$ cat config.mk
export PLATFORM = asap7
export DESIGN_NAME = rv32_wb_port_arbiter
export DESIGN_NICKNAME = d
export VERILOG_FILES = /design/src/rtl/rv32_wb_port_arbiter.sv
export SDC_FILE = /design/constraint.sdc
export NUM_CORES = 1
export LEC_CHECK = 0
export ABC_AREA = 1
export BUFFER_PORTS_ARGS = -buffer_cell BUFx2_ASAP7_75t_R
export CELL_PAD_IN_SITES_DETAIL_PLACEMENT = 0
export CELL_PAD_IN_SITES_GLOBAL_PLACEMENT = 1
export CORE_UTILIZATION = 47
export CORNER = BC
export CTS_CLUSTER_DIAMETER = 5
export CTS_CLUSTER_SIZE = 30
export DETAILED_ROUTE_END_ITERATION = 10
export GPL_ROUTABILITY_DRIVEN = 0
export PLACE_DENSITY_LB_ADDON = 0.1
export SYNTH_ARGS = -nofsm -noshare
export SYNTH_HDL_FRONTEND = slang
export SYNTH_SLANG_ARGS = --single-unit
export TNS_END_PERCENT = 30
$ cat constraint.sdc
# times in ps, capacitances in fF
create_clock -name clk -period 288 [get_ports clk]
set_input_delay 57.6 -clock clk [delete_from_list [all_inputs] [get_ports clk]]
set_output_delay 57.6 -clock clk [all_outputs]
set_load 1 [all_outputs]
$ cat src/rtl/rv32_wb_port_arbiter.sv
// -----------------------------------------------------------------------------
// rv32_wb_port_arbiter
//
// Purpose:
//   Shares the single register-file write port between the in-order writeback
//   stage and long-latency unit (MUL/DIV) results. Writeback always wins the
//   port. LU results are queued in a small FIFO and drained, in arrival order,
//   into cycles where writeback does not write. A starvation counter raises
//   stall_req so the frontend can insert a writeback bubble. A pending
//   destination lookup (pend_hit) lets decode detect RAW/WAW hazards against
//   results that are still buffered.
//
// Optional feature (compile-time macro RV32_WB_ARB_BYPASS_EN):
//   When defined, an LU result arriving while the FIFO is empty and writeback
//   is idle is written through the port in the same cycle instead of being
//   queued. When undefined, every LU result goes through the FIFO and the
//   minimum acceptance-to-write latency is one cycle.
//
// Parameters:
//   DEPTH         LU result FIFO entries (power of two, >= 2)
//   STARVE_LIMIT  consecutive non-drain cycles with a non-empty FIFO before
//                 stall_req asserts (>= 1)
//
// Ports:
//   clk, rst                              clock, asynchronous active-high reset
//   pipe_reg_write, pipe_rd, pipe_wb_data writeback stage write request
//   lu_valid, lu_ready, lu_rd, lu_data    LU result handshake
//   reg_write, rd, wb_data                register file write port
//   stall_req                             bubble request to the frontend
//   query_rs1, query_rs2, query_rd        decode registers to look up
//   pend_hit                              a query matches a buffered result
//
// Handshake: an LU result transfers at a rising clk edge where lu_valid and
//   lu_ready are both 1. lu_ready depends only on registered occupancy, never
//   on lu_valid or on the same-cycle drain, so a full FIFO refuses a result
//   even in the cycle its head is drained.
// -----------------------------------------------------------------------------
module rv32_wb_port_arbiter #(
   parameter int DEPTH        = 4,
   parameter int STARVE_LIMIT = 8
) (
   input  logic        clk,
   input  logic        rst,
   input  logic        pipe_reg_write,
   input  logic [4:0]  pipe_rd,
   input  logic [31:0] pipe_wb_data,
   input  logic        lu_valid,
   output logic        lu_ready,
   input  logic [4:0]  lu_rd,
   input  logic [31:0] lu_data,
   output logic        reg_write,
   output logic [4:0]  rd,
   output logic [31:0] wb_data,
   output logic        stall_req,
   input  logic [4:0]  query_rs1,
   input  logic [4:0]  query_rs2,
   input  logic [4:0]  query_rd,
   output logic        pend_hit
);

   localparam int PW = (DEPTH > 1) ? $clog2(DEPTH) : 1;
   localparam int CW = $clog2(DEPTH + 1);
   localparam int SW = $clog2(STARVE_LIMIT + 1);

   // FIFO storage; contents need no reset because occupancy qualifies them.
   logic [4:0]    rd_mem_q   [DEPTH];
   logic [31:0]   data_mem_q [DEPTH];

   logic [PW-1:0] wr_ptr_q, wr_ptr_d;
   logic [PW-1:0] rd_ptr_q, rd_ptr_d;
   logic [CW-1:0] count_q, count_d;
   logic [SW-1:0] starve_q, starve_d;
   logic          stall_q, stall_d;

   logic          pipe_wr_eff;
   logic          fifo_nempty;
   logic          deq;
   logic          enq;
   logic          bypass;

   logic [PW-1:0] ent_off   [DEPTH];
   logic [DEPTH-1:0] ent_valid;

   assign pipe_wr_eff = pipe_reg_write && (pipe_rd != 5'd0);
   assign fifo_nempty = (count_q != '0);

   // Gated by rst so the LU sees no acceptance while reset is held.
   assign lu_ready  = !rst && (count_q < CW'(DEPTH));
   assign stall_req = stall_q;

   // A handshake with lu_rd == 0 completes but creates no entry; a bypassed
   // result is consumed directly by the port.
   assign enq = lu_valid && lu_ready && (lu_rd != 5'd0) && !bypass;

   // -----------------------------------------------------------------------
   // Write port mux: writeback, then FIFO head, then (optionally) bypass.
   // -----------------------------------------------------------------------
   always_comb begin
      reg_write = 1'b0;
      rd        = 5'd0;
      wb_data   = 32'd0;
      deq       = 1'b0;
      bypass    = 1'b0;
      if (!rst) begin
         if (pipe_wr_eff) begin
            reg_write = 1'b1;
            rd        = pipe_rd;
            wb_data   = pipe_wb_data;
         end else if (fifo_nempty) begin
            reg_write = 1'b1;
            rd        = rd_mem_q[rd_ptr_q];
            wb_data   = data_mem_q[rd_ptr_q];
            deq       = 1'b1;
         end
`ifdef RV32_WB_ARB_BYPASS_EN
         else if (lu_valid && (lu_rd != 5'd0)) begin
            reg_write = 1'b1;
            rd        = lu_rd;
            wb_data   = lu_data;
            bypass    = 1'b1;
         end
`endif
      end
   end

   // -----------------------------------------------------------------------
   // Next-state: pointers, occupancy, starvation counter.
   // -----------------------------------------------------------------------
   always_comb begin
      wr_ptr_d = wr_ptr_q;
      rd_ptr_d = rd_ptr_q;
      count_d  = count_q;
      if (enq) begin
         wr_ptr_d = wr_ptr_q + PW'(1);
      end
      if (deq) begin
         rd_ptr_d = rd_ptr_q + PW'(1);
      end
      case ({enq, deq})
         2'b10:   count_d = count_q + CW'(1);
         2'b01:   count_d = count_q - CW'(1);
         default: count_d = count_q;
      endcase
   end

   // Counts cycles in which something is buffered but the port is taken by
   // writeback; saturates so stall_req holds until a drain actually happens.
   always_comb begin
      starve_d = starve_q;
      if (!fifo_nempty || deq) begin
         starve_d = '0;
      end else if (starve_q != SW'(STARVE_LIMIT)) begin
         starve_d = starve_q + SW'(1);
      end
      stall_d = (starve_d == SW'(STARVE_LIMIT));
   end

   always_ff @(posedge clk or posedge rst) begin
      if (rst) begin
         wr_ptr_q <= '0;
         rd_ptr_q <= '0;
         count_q  <= '0;
         starve_q <= '0;
         stall_q  <= 1'b0;
      end else begin
         wr_ptr_q <= wr_ptr_d;
         rd_ptr_q <= rd_ptr_d;
         count_q  <= count_d;
         starve_q <= starve_d;
         stall_q  <= stall_d;
      end
   end

   always_ff @(posedge clk) begin
      if (enq) begin
         rd_mem_q[wr_ptr_q]   <= lu_rd;
         data_mem_q[wr_ptr_q] <= lu_data;
      end
   end

   // -----------------------------------------------------------------------
   // Pending-destination lookup. Entry i is live when its distance from the
   // read pointer (modulo DEPTH) is below the occupancy.
   // -----------------------------------------------------------------------
   always_comb begin
      ent_valid = '0;
      for (int i = 0; i < DEPTH; i++) begin
         ent_off[i]   = PW'(i) - rd_ptr_q;
         ent_valid[i] = (CW'(ent_off[i]) < count_q);
      end
   end

   always_comb begin
      pend_hit = 1'b0;
      for (int i = 0; i < DEPTH; i++) begin
         if (ent_valid[i]) begin
            if (((query_rs1 != 5'd0) && (rd_mem_q[i] == query_rs1)) ||
                ((query_rs2 != 5'd0) && (rd_mem_q[i] == query_rs2)) ||
                ((query_rd  != 5'd0) && (rd_mem_q[i] == query_rd))) begin
               pend_hit = 1'b1;
            end
         end
      end
      if (rst) begin
         pend_hit = 1'b0;
      end
   end

endmodule

==> flow_metrics.py, run 1 <==
metrics = {
    "critical_path": {
        "crit_path_top_delay_cell": "DFFASRHQNx1",
        "crit_path_end_kind": "primary output",
        "cpLargestDelayFamily": "buffers and inverters",
        "crit_start": "rd_ptr_q[0]$_DFFE_PP0P_",
        "cp_cell_sequence": "BUFx6f, BUFx4, NAND2x1, AO32x1, NAND2x1, NOR2x1, AO21x1, BUFx2",
        "cp.required_ps": 230,
        "crit_fanout": 10,
        "timing.critical_path.mode_cell": "NAND2x1",
        "crit_buf_inv": 3,
        "crit_type": "reg2out",
        "timing.rr.end": "data_mem_q[1][24]$_DFFE_PP_",
        "reg2reg_slack_ps": 53,
        "r2r-start": "count_q[2]$_DFFE_PP0P_",
        "path_depth": 8,
        "cpPeakStageDelay_ps": 43,
        "worstRegToRegCells": 9,
        "worstPathArrival_ps": 240,
        "cp-start-kind": "flop",
    },
    "logic_synthesis": {
        "synth.avg_cell_area_um2": 0.1327,
        "ys.flop_type": "DFFHQNx1",
        "yosysTopAreaCell": "DFFHQNx1",
        "synthAdderAreaFrac_pct": 0,
        "syn-cell-area_um2": 131.9,
        "synth_cells": 994,
        "synthSimpleGateAreaFrac_pct": 24.30,
        "synth-xor-area-share_pct": 8.270,
        "yosysMostFrequentCell": "NOR2x1",
        "ys_types": 33,
        "async_flop_share_pct": 7.500,
        "synth_comb_area_leader": "simple AND/OR/NAND/NOR gates",
        "synth_commonest_cells": "NOR2x1 (173), DFFHQNx1 (148), NAND2x1 (124)",
        "synth-seq-area-share_pct": 36.17,
        "ys_top_cells_by_area": "DFFHQNx1 (33%), NOR2x1 (11%), NAND2x1 (8.2%)",
        "synth_compound_area_share_pct": 23.84,
        "synth_top_area_share_pct": 32.73,
        "synth_warnings": 1,
        "synth_seq_cells": 160,
    },
    "clocking": {
        "cts_max_level": 4,
        "clock_latency_ps": 63,
        "clock-root-buffer": "BUFx4",
        "clock_path_buffers": 2,
        "path_clk_slew_ps": 16,
        "numCtsBuffers": 17,
        "clock-sinks": 160,
        "cts_tree": "built",
    },
    "floorplan": {
        "dieWidth_um": 18.75,
        "rows": 61,
        "io_pins": 134,
        "dieHeight_um": 18.75,
        "placeableCoreArea_um2": 274.8,
        "initial_core_util_pct": 47.99,
        "die_area_um2": 351.6,
    },
    "global_route": {
        "track_usage_pct": 9.860,
        "overflow": 0,
        "grt.busiest_layer": "M2",
        "grt_use_m4_pct": 2.846,
        "use_m3_pct": 19.56,
        "grt_pass1_wl_um": 4345,
        "grt_pass1_vias": 8406,
        "grt_max_degree": 31,
        "gr-usage-m2_pct": 23.49,
    },
    "flow_run": {
        "max_cap_viol_count": 0,
    },
    "drt": {
        "drt-pass1-iter-count": 3,
        "drc": 0,
        "wire_per_inst_um": 2.235,
        "ant_nets": 0,
        "routed_wl_um": 2845,
        "vias": 8985,
        "viasPerCell": 7.058,
        "drtIter0Drc": 127,
    },
    "timing": {
        "period_share_pct": 103.3,
        "max_freq_mhz": 3361,
        "finClkSkew_ps": 4.479,
        "tns_ps": -256.7,
        "max-slew-margin-rel_pct": 74.30,
        "setup_viol": 38,
        "hold_viol_final": 0,
        "rsz0062_at_grt": "true",
        "period_needed_ps": 297.6,
        "worst_slack_ps": -9.550,
        "worst_pin_slew_ps": 82.25,
        "drv_slew": 0,
    },
    "final_layout": {
        "syn_to_final_growth_pct": 15.73,
        "drive_gt1_share_pct": 39.01,
        "fill_cells": 1516,
        "final_util_pct": 55.54,
        "antennaDiodeCount": 0,
        "nets": 1231,
    },
    "worst_hold_path": {
        "worstHoldStart": "lu_data[11]",
        "hold_path_end": "data_mem_q[2][11]$_DFFE_PP_",
        "hold_path_depth": 2,
        "hold_path_class": "in2reg",
    },
    "placed_design": {
        "dp_hpwl_um": 1905,
        "io_buffers": 133,
    },
    "power_and_ir_drop": {
        "power.total_mw": 5.886,
        "powerDensity_nw_per_um2": 38560,
        "ir_drop_mv": 12.01,
        "p_leak_nw": 95.64,
    },
    "outcome": {
        "violations": "negative setup slack",
        "outcome": "complete, but fails checks",
    },
}
-- routing by layer --
layer  wire length, um  up-vias
M1                   -     3596
M4                 200       89
M3                1332      353
M6                   0        0
M2                1226     4947
M5                  86        0
M7                   0        -
-- worst max path at each step --
stage	end	slack (ps)
floorplan	rd[0]	42
global placement	wb_data[12]	13
detailed placement	wb_data[12]	12
CTS	wb_data[30]	-12
global route	wb_data[15]	-18
finish	wb_data[16]	-10
-- cells in the final DEF (no fill, tap or decap), types with 30 or more instances in the layout --
cell,count
NOR2x1,173
DFFHQNx1,145
BUFx2,124
NAND2x1,123
AO21x1,108
OA21x2,66
AO21x2,60
XOR2x2,43
AO32x1,37
BUFx3,34
AOI21x1,30
-- cell families (layout without fill, tap and decap cells) --
| logic type | after synthesis | in the layout |
|---|---|---|
| and+or+nand+nor | 349 | 349 |
| AOI/OAI and AO/OA | 312 | 312 |
| DFF | 160 | 160 |
| buffers and inverters | 104 | 250 |
| xor gates and xnor gates | 68 | 68 |
| other | 1 | 12 |
-- worst register-to-register path: stages (launching register included) --
cell and delay, ps:
DFFASRHQNx1 45, BUFx3 18, AND3x1 22, OAI21x1 24
INVx3 15, NAND2x2 13, NOR2x2 22, BUFx6f 27
NOR2x1 26, AO21x2 19
-- state kept, by name, indices dropped and copies added, names as in the netlist --
signal,flops
rd_ptr_q,2
rd_mem_q,20
starve_q,4
data_mem_q,128
stall_req,1
wr_ptr_q,2
count_q,3
-- stage by stage --
stage | hold slack (ps) | cell area, um2 | setup slack [ps] | instances
final | 9.445 | 152.6 | -9.550 | 1273
after global routing | 7.061 | 152.6 | -18.22 | 1273
after CTS | 8.365 | 152.1 | -11.64 | 1271
after detailed placement | 44.89 | 141.4 | 12.28 | 1223
after global placement | 44.87 | 141.4 | 12.76 | 1223
after floorplan | 43.73 | 132.4 | 41.71 | 1005
-- layout make-up --
class                   count  area (um2)  share of cell area [%]
tie cells                  12      0.5249                  0.3439
well taps                 122       3.558                   2.331
repair buffers            188       17.26                   11.31
flip-flops and latches    160       47.75                   31.29
clock buffers              22       4.855                   3.181
inverters                  30       1.545                   1.013
multi-input cells         729       74.72                   48.96
clock inverters            10       2.406                   1.576
-- repair_timing --
| item | in CTS | in global routing |
|---|---|---|
| resized for setup | 51 | 13 |
| pin swaps | 7 | 0 |
| endpoints found under the setup margin | 38 | 38 |
| setup buffers | 7 | 1 |
| hold buffers | 1 | 0 |
| cloned | 8 | 1 |
| endpoints found under the hold margin | 5 | 0 |
-- power breakdown --
part | internal [mW] | total [mW] | switching (mW)
sequential | 1.64 | 2.06 | 0.421
combinational | 1.69 | 2.93 | 1.23
clock | 0.511 | 0.893 | 0.382
total | 3.85 | 5.89 | 2.04
No activity file was read; power rests on OpenSTA's default activity.
==> run 2: changes to the inputs <==
--- a/config.mk
+++ b/config.mk
@@ -9,8 +9,9 @@
 export BUFFER_PORTS_ARGS = -buffer_cell BUFx2_ASAP7_75t_R
 export CELL_PAD_IN_SITES_DETAIL_PLACEMENT = 0
 export CELL_PAD_IN_SITES_GLOBAL_PLACEMENT = 1
-export CORE_UTILIZATION = 47
+export CORE_UTILIZATION = 48
 export CORNER = BC
+export CTS_BUF_LIST = BUFx8_ASAP7_75t_R
 export CTS_CLUSTER_DIAMETER = 5
 export CTS_CLUSTER_SIZE = 30
 export DETAILED_ROUTE_END_ITERATION = 10
==> flow_metrics.py, run 2 (same netlist as run 1, synthesis figures left out) <==
metrics = {
    "final_layout": {
        "final_util_pct": 54.45,
        "final_cell_mix": "NOR2x1 (172), DFFHQNx1 (148), BUFx2 (131)",
        "nets": 1222,
        "fill_cells": 1560,
        "largest_register_ffs": 128,
        "drive_gt1_share_pct": 37.83,
        "layout_commonest_cell": "NOR2x1",
        "regMostFlops": "data_mem_q",
        "antennaDiodeCount": 0,
        "syn_to_final_growth_pct": 12.37,
        "reg_top3": "data_mem_q (128), rd_mem_q (20), starve_q (4)",
        "fin_cells": 1264,
        "final_area_um2": 148.2,
    },
    "critical_path": {
        "crit_path_top_delay_cell": "DFFASRHQNx1",
        "crit_fanout": 47,
        "crit_buf_inv": 2,
        "crit_path_end_kind": "primary output",
        "crit_type": "reg2out",
        "reg2reg_slack_ps": 54,
        "timing.rr.end": "data_mem_q[0][0]$_DFFE_PP_",
        "worstRegToRegCells": 7,
        "r2r-start": "count_q[2]$_DFFE_PP0P_",
        "worstPathArrival_ps": 234,
        "cpLargestDelayFamily": "flip-flops",
        "crit_start": "rd_ptr_q[0]$_DFFE_PP0P_",
        "cp-start-kind": "flop",
        "timing.critical_path.mode_cell": "OA21x2",
        "cp_cell_sequence": "BUFx12, OA21x2, OA21x2, OR4x1, OAI21x1, BUFx3",
        "cpPeakStageDelay_ps": 54,
        "cp.required_ps": 230,
    },
    "drt": {
        "ant_nets": 0,
        "drt-pass1-iter-count": 2,
        "vias": 8844,
        "drtIter0Drc": 180,
        "drc": 0,
        "routed_wl_um": 2673,
        "viasPerCell": 6.997,
        "wire_per_inst_um": 2.115,
    },
    "floorplan": {
        "dieHeight_um": 18.58,
        "initial_core_util_pct": 48.46,
        "placeableCoreArea_um2": 272.2,
        "io_pins": 134,
        "dieWidth_um": 18.58,
        "rows": 61,
        "die_area_um2": 345.0,
    },
    "timing": {
        "period_share_pct": 101.3,
        "period_needed_ps": 291.7,
        "worst_pin_slew_ps": 85.69,
        "max-slew-margin-rel_pct": 73.22,
        "worst_hold_slack_ps": 13.27,
        "hold_viol_final": 0,
        "finClkSkew_ps": 3.143,
        "tns_ps": -20.37,
        "drv_slew": 0,
        "rsz0062_at_grt": "true",
        "max_freq_mhz": 3429,
        "worst_slack_ps": -3.665,
        "setup_viol": 13,
    },
    "clocking": {
        "cts_max_level": 4,
        "clock-root-buffer": "BUFx8",
        "clock_latency_ps": 48,
        "clock-sinks": 160,
        "clock_path_buffers": 2,
        "numCtsBuffers": 17,
        "path_clk_slew_ps": 16,
        "cts_tree": "built",
    },
    "worst_hold_path": {
        "hold_path_class": "in2async",
    },
    "placed_design": {
        "dp_hpwl_um": 1867,
        "placed_area_um2": 140.7,
        "placedCellCount": 1217,
        "io_buffers": 133,
    },
    "outcome": {
        "violations": "negative setup slack",
        "outcome": "complete, but fails checks",
    },
    "global_route": {
        "overflow": 0,
        "track_usage_pct": 9.374,
        "grt_pass1_wl_um": 4121,
        "grt_pass1_vias": 8272,
        "grt_max_degree": 53,
    },
    "power_and_ir_drop": {
        "comb_power_share_pct": 50.9,
        "p_sw_mw": 1.968,
        "clkPwrFrac_pct": 11.8,
        "power_frac_seq_pct": 37.3,
        "powerDensity_nw_per_um2": 37340,
        "p_int_mw": 3.565,
        "p_leak_nw": 91.32,
        "ir_drop_mv": 11.59,
        "p_sw_share_pct": 35.57,
    },
    "flow_run": {
        "max_cap_viol_count": 0,
    },
}
-- run 2: changes by cell type in the layout (fill, tap and decap cells not counted), moves of 3 or more --
cell | previous run | this run
BUFx10 | 17 | 0
BUFx8 | 0 | 17
BUFx2 | 124 | 131
BUFx3 | 34 | 28
BUFx4f | 5 | 1
BUFx24 | 3 | 0
BUFx4 | 3 | 0
BUFx6f | 17 | 14
DFFHQNx1 | 145 | 148
DFFHQNx2 | 3 | 0
INVx1 | 25 | 28
INVx3 | 1 | 4
-- run 2: what timing repair did --
item / 4_1_cts / 5_1_grt
resized for setup: 10 / 22
endpoints found under the setup margin: 36 / 37
pin swaps: 0 / 5
gates cloned: 0 / 2
setup buffers: 2 / 11
hold buffers: 0 / 0
-- run 2: how the worst max path moves through the flow --
stage                        endpoint  slack [ps]  cells after the start
after floorplan                 rd[0]          42                      8
after global placement          rd[3]          19                      8
after detailed placement        rd[2]          19                      8
after CTS                 wb_data[29]          -5                      6
after global routing      wb_data[15]         -13                      9
final                     wb_data[29]          -4                      6
-- run 2: area by class of cell --
cell class / instances / area [um2] / area share, %
Multi-Input combinational cell: 729 / 74.69 / 50.40
Sequential cell: 160 / 47.71 / 32.19
Timing Repair Buffer: 179 / 15.44 / 10.42
Tap cell: 122 / 3.558 / 2.401
Clock buffer: 17 / 2.974 / 2.007
Clock inverter: 15 / 1.793 / 1.210
Inverter: 30 / 1.502 / 1.013
Tie cell: 12 / 0.5249 / 0.3542
-- run 2: metal layers --
metal | vias up | track usage, % | routed length, um
M1 | 3578 | - | -
M2 | 4844 | 21.87 | 1159
M3 | 341 | 19.13 | 1280
M4 | 81 | 2.410 | 162
M5 | 0 | 2.259 | 71
M6 | 0 | 0 | 0
M7 | - | 0 | 0
-- run 2: metrics by stage --
step / power [mW] / worst slack (ps)
4_1_cts: 5.442 / -5.394
3_5_place_dp: 4.777 / 18.96
5_1_grt: 5.724 / -13.18
2_1_floorplan: 4.497 / 41.71
6_report: 5.533 / -3.665
3_3_place_gp: 4.770 / 18.89
-- run 2: power groups by stage --
| stage | registers (mW) | logic (mW) | clock network (mW) |
|---|---|---|---|
| finish | 2.06 | 2.82 | 0.653 |
| global route | 2.09 | 2.95 | 0.684 |
| CTS | 2.06 | 2.72 | 0.661 |
| detailed placement | 2.09 | 2.69 | 0 |
| global placement | 2.09 | 2.68 | 0 |
| floorplan | 2.03 | 2.47 | 0 |
==> run 3: changes to the inputs <==
--- a/config.mk
+++ b/config.mk
@@ -7,16 +7,14 @@
 export LEC_CHECK = 0
 export ABC_AREA = 1
 export BUFFER_PORTS_ARGS = -buffer_cell BUFx2_ASAP7_75t_R
-export CELL_PAD_IN_SITES_DETAIL_PLACEMENT = 0
-export CELL_PAD_IN_SITES_GLOBAL_PLACEMENT = 1
-export CORE_UTILIZATION = 48
+export CORE_UTILIZATION = 52
 export CORNER = BC
 export CTS_BUF_LIST = BUFx8_ASAP7_75t_R
 export CTS_CLUSTER_DIAMETER = 5
 export CTS_CLUSTER_SIZE = 30
 export DETAILED_ROUTE_END_ITERATION = 10
 export GPL_ROUTABILITY_DRIVEN = 0
-export PLACE_DENSITY_LB_ADDON = 0.1
+export PLACE_DENSITY = 0.74
 export SYNTH_ARGS = -nofsm -noshare
 export SYNTH_HDL_FRONTEND = slang
 export SYNTH_SLANG_ARGS = --single-unit
==> flow_metrics.py, run 3 (same netlist as run 1, synthesis figures left out) <==
metrics = {
    "outcome": {
        "outcome": "complete, but fails checks",
        "violations": "negative setup slack",
    },
    "critical_path": {
        "crit_path_end_kind": "primary output",
        "worstRegToRegCells": 9,
        "crit_type": "reg2out",
        "worstPathArrival_ps": 235,
        "cp-start-kind": "flop",
        "crit_fanout": 21,
        "reg2reg_slack_ps": 58,
        "cp.required_ps": 230,
        "timing.rr.end": "data_mem_q[3][15]$_DFFE_PP_",
        "crit_start": "rd_ptr_q[0]$_DFFE_PP0P_",
        "r2r-start": "count_q[2]$_DFFE_PP0P_",
    },
    "drt": {
        "viasPerCell": 7.161,
        "wire_per_inst_um": 2.154,
        "drtIter0Drc": 130,
        "ant_nets": 0,
        "drc": 0,
        "vias": 9044,
        "routed_wl_um": 2721,
        "drt-pass1-iter-count": 4,
    },
    "timing": {
        "drv_slew": 0,
        "max-slew-margin-rel_pct": 77.55,
        "setup_viol": 12,
        "worst_pin_slew_ps": 71.84,
        "finClkSkew_ps": 5.891,
        "max_freq_mhz": 3415,
        "period_share_pct": 101.7,
        "worst_hold_slack_ps": 13.07,
        "worst_slack_ps": -4.807,
        "hold_viol_final": 0,
        "rsz0062_at_grt": "true",
        "period_needed_ps": 292.8,
    },
    "floorplan": {
        "placeableCoreArea_um2": 248.6,
        "dieWidth_um": 17.93,
        "rows": 58,
        "dieHeight_um": 17.93,
        "io_pins": 134,
        "initial_core_util_pct": 53.04,
        "die_area_um2": 321.3,
    },
    "final_layout": {
        "largest_register_ffs": 128,
        "fill_cells": 1368,
        "regMostFlops": "data_mem_q",
        "final_cell_mix": "NOR2x1 (172), DFFHQNx1 (148), BUFx2 (131)",
        "drive_gt1_share_pct": 38.27,
        "multi_input_area_um2": 74.64,
        "nets": 1227,
        "syn_to_final_growth_pct": 13.49,
        "antennaDiodeCount": 0,
        "final_util_pct": 60.20,
        "layout_commonest_cell": "NOR2x1",
        "reg_top3": "data_mem_q (128), rd_mem_q (20), starve_q (4)",
        "seqCellArea_um2": 47.71,
    },
    "power_and_ir_drop": {
        "powerDensity_nw_per_um2": 37440,
        "p_leak_nw": 92.79,
        "ir_drop_mv": 9.214,
    },
    "global_route": {
        "overflow": 0,
        "track_usage_pct": 10.12,
        "grt_pass1_wl_um": 4168,
        "grt_pass1_vias": 8468,
        "grt_max_degree": 78,
    },
    "clocking": {
        "clock-sinks": 160,
        "cts_max_level": 4,
        "cts_tree": "built",
        "clock-root-buffer": "BUFx8",
        "numCtsBuffers": 17,
        "clock_path_buffers": 2,
        "clock_latency_ps": 51,
        "hold_buffers": 0,
        "path_clk_slew_ps": 16,
    },
    "placed_design": {
        "io_buffers": 133,
        "dp_hpwl_um": 1907,
    },
    "flow_run": {
        "max_cap_viol_count": 0,
    },
    "worst_hold_path": {
        "hold_path_class": "in2async",
    },
}
-- run 3: per-layer routing --
| metal | track usage [%] | routed length [um] |
|---|---|---|
| M2 | 22.70 | 1063 |
| M3 | 20.88 | 1346 |
| M4 | 3.117 | 230 |
| M5 | 2.542 | 80 |
| M6 | 0 | 0 |
| M7 | 0 | 0 |
-- run 3: stage by stage --
stage | std cells | instance area, um2 | worst slack [ps] | setup TNS (ps) | power (mW)
finish | 1263 | 149.7 | -4.807 | -23.14 | 5.604
global route | 1263 | 149.7 | -12.32 | -259.1 | 5.786
CTS | 1253 | 147.8 | -4.522 | -28.32 | 5.504
detailed placement | 1218 | 141.8 | 20.40 | 0 | 4.815
global placement | 1218 | 141.8 | 22.69 | 0 | 4.793
floorplan | 1005 | 132.4 | 41.71 | 0 | 4.497
-- run 3: area by class of cell --
type | count | area share, %
clock buffer | 17 | 1.987
clock inverter | 15 | 1.568
inverter | 30 | 0.9937
multi-input combinational | 729 | 49.87
sequential | 160 | 31.88
tap | 116 | 2.260
tie | 12 | 0.3507
timing repair buffer | 184 | 11.10
-- run 3: where the power goes --
part	switching, mW	internal [mW]	leakage, nW
combinational	1.20	1.66	65.2
clock	0.367	0.307	3.83
sequential	0.429	1.64	23.8
-- run 3: worst max-delay path, stage by stage (launching register included) --
cell and delay (ps):
DFFASRHQNx1 52, INVx2 17, BUFx5 31, AO21x1 16, AO21x1 11, OA21x2 17
NOR2x1 7, AO21x1 16, BUFx2 14
-- run 3: repair_timing --
action | CTS | global route
pin swaps | 4 | 3
gates resized for setup | 7 | 4
gates cloned | 0 | 4
setup buffers | 3 | 6
setup endpoints to repair | 34 | 37
-- run 3: how the worst max path moves through the flow --
stage,endpoint
after global placement,wb_data[6]
after floorplan,rd[0]
after global routing,wb_data[6]
after detailed placement,wb_data[12]
final,wb_data[12]
after CTS,wb_data[16]
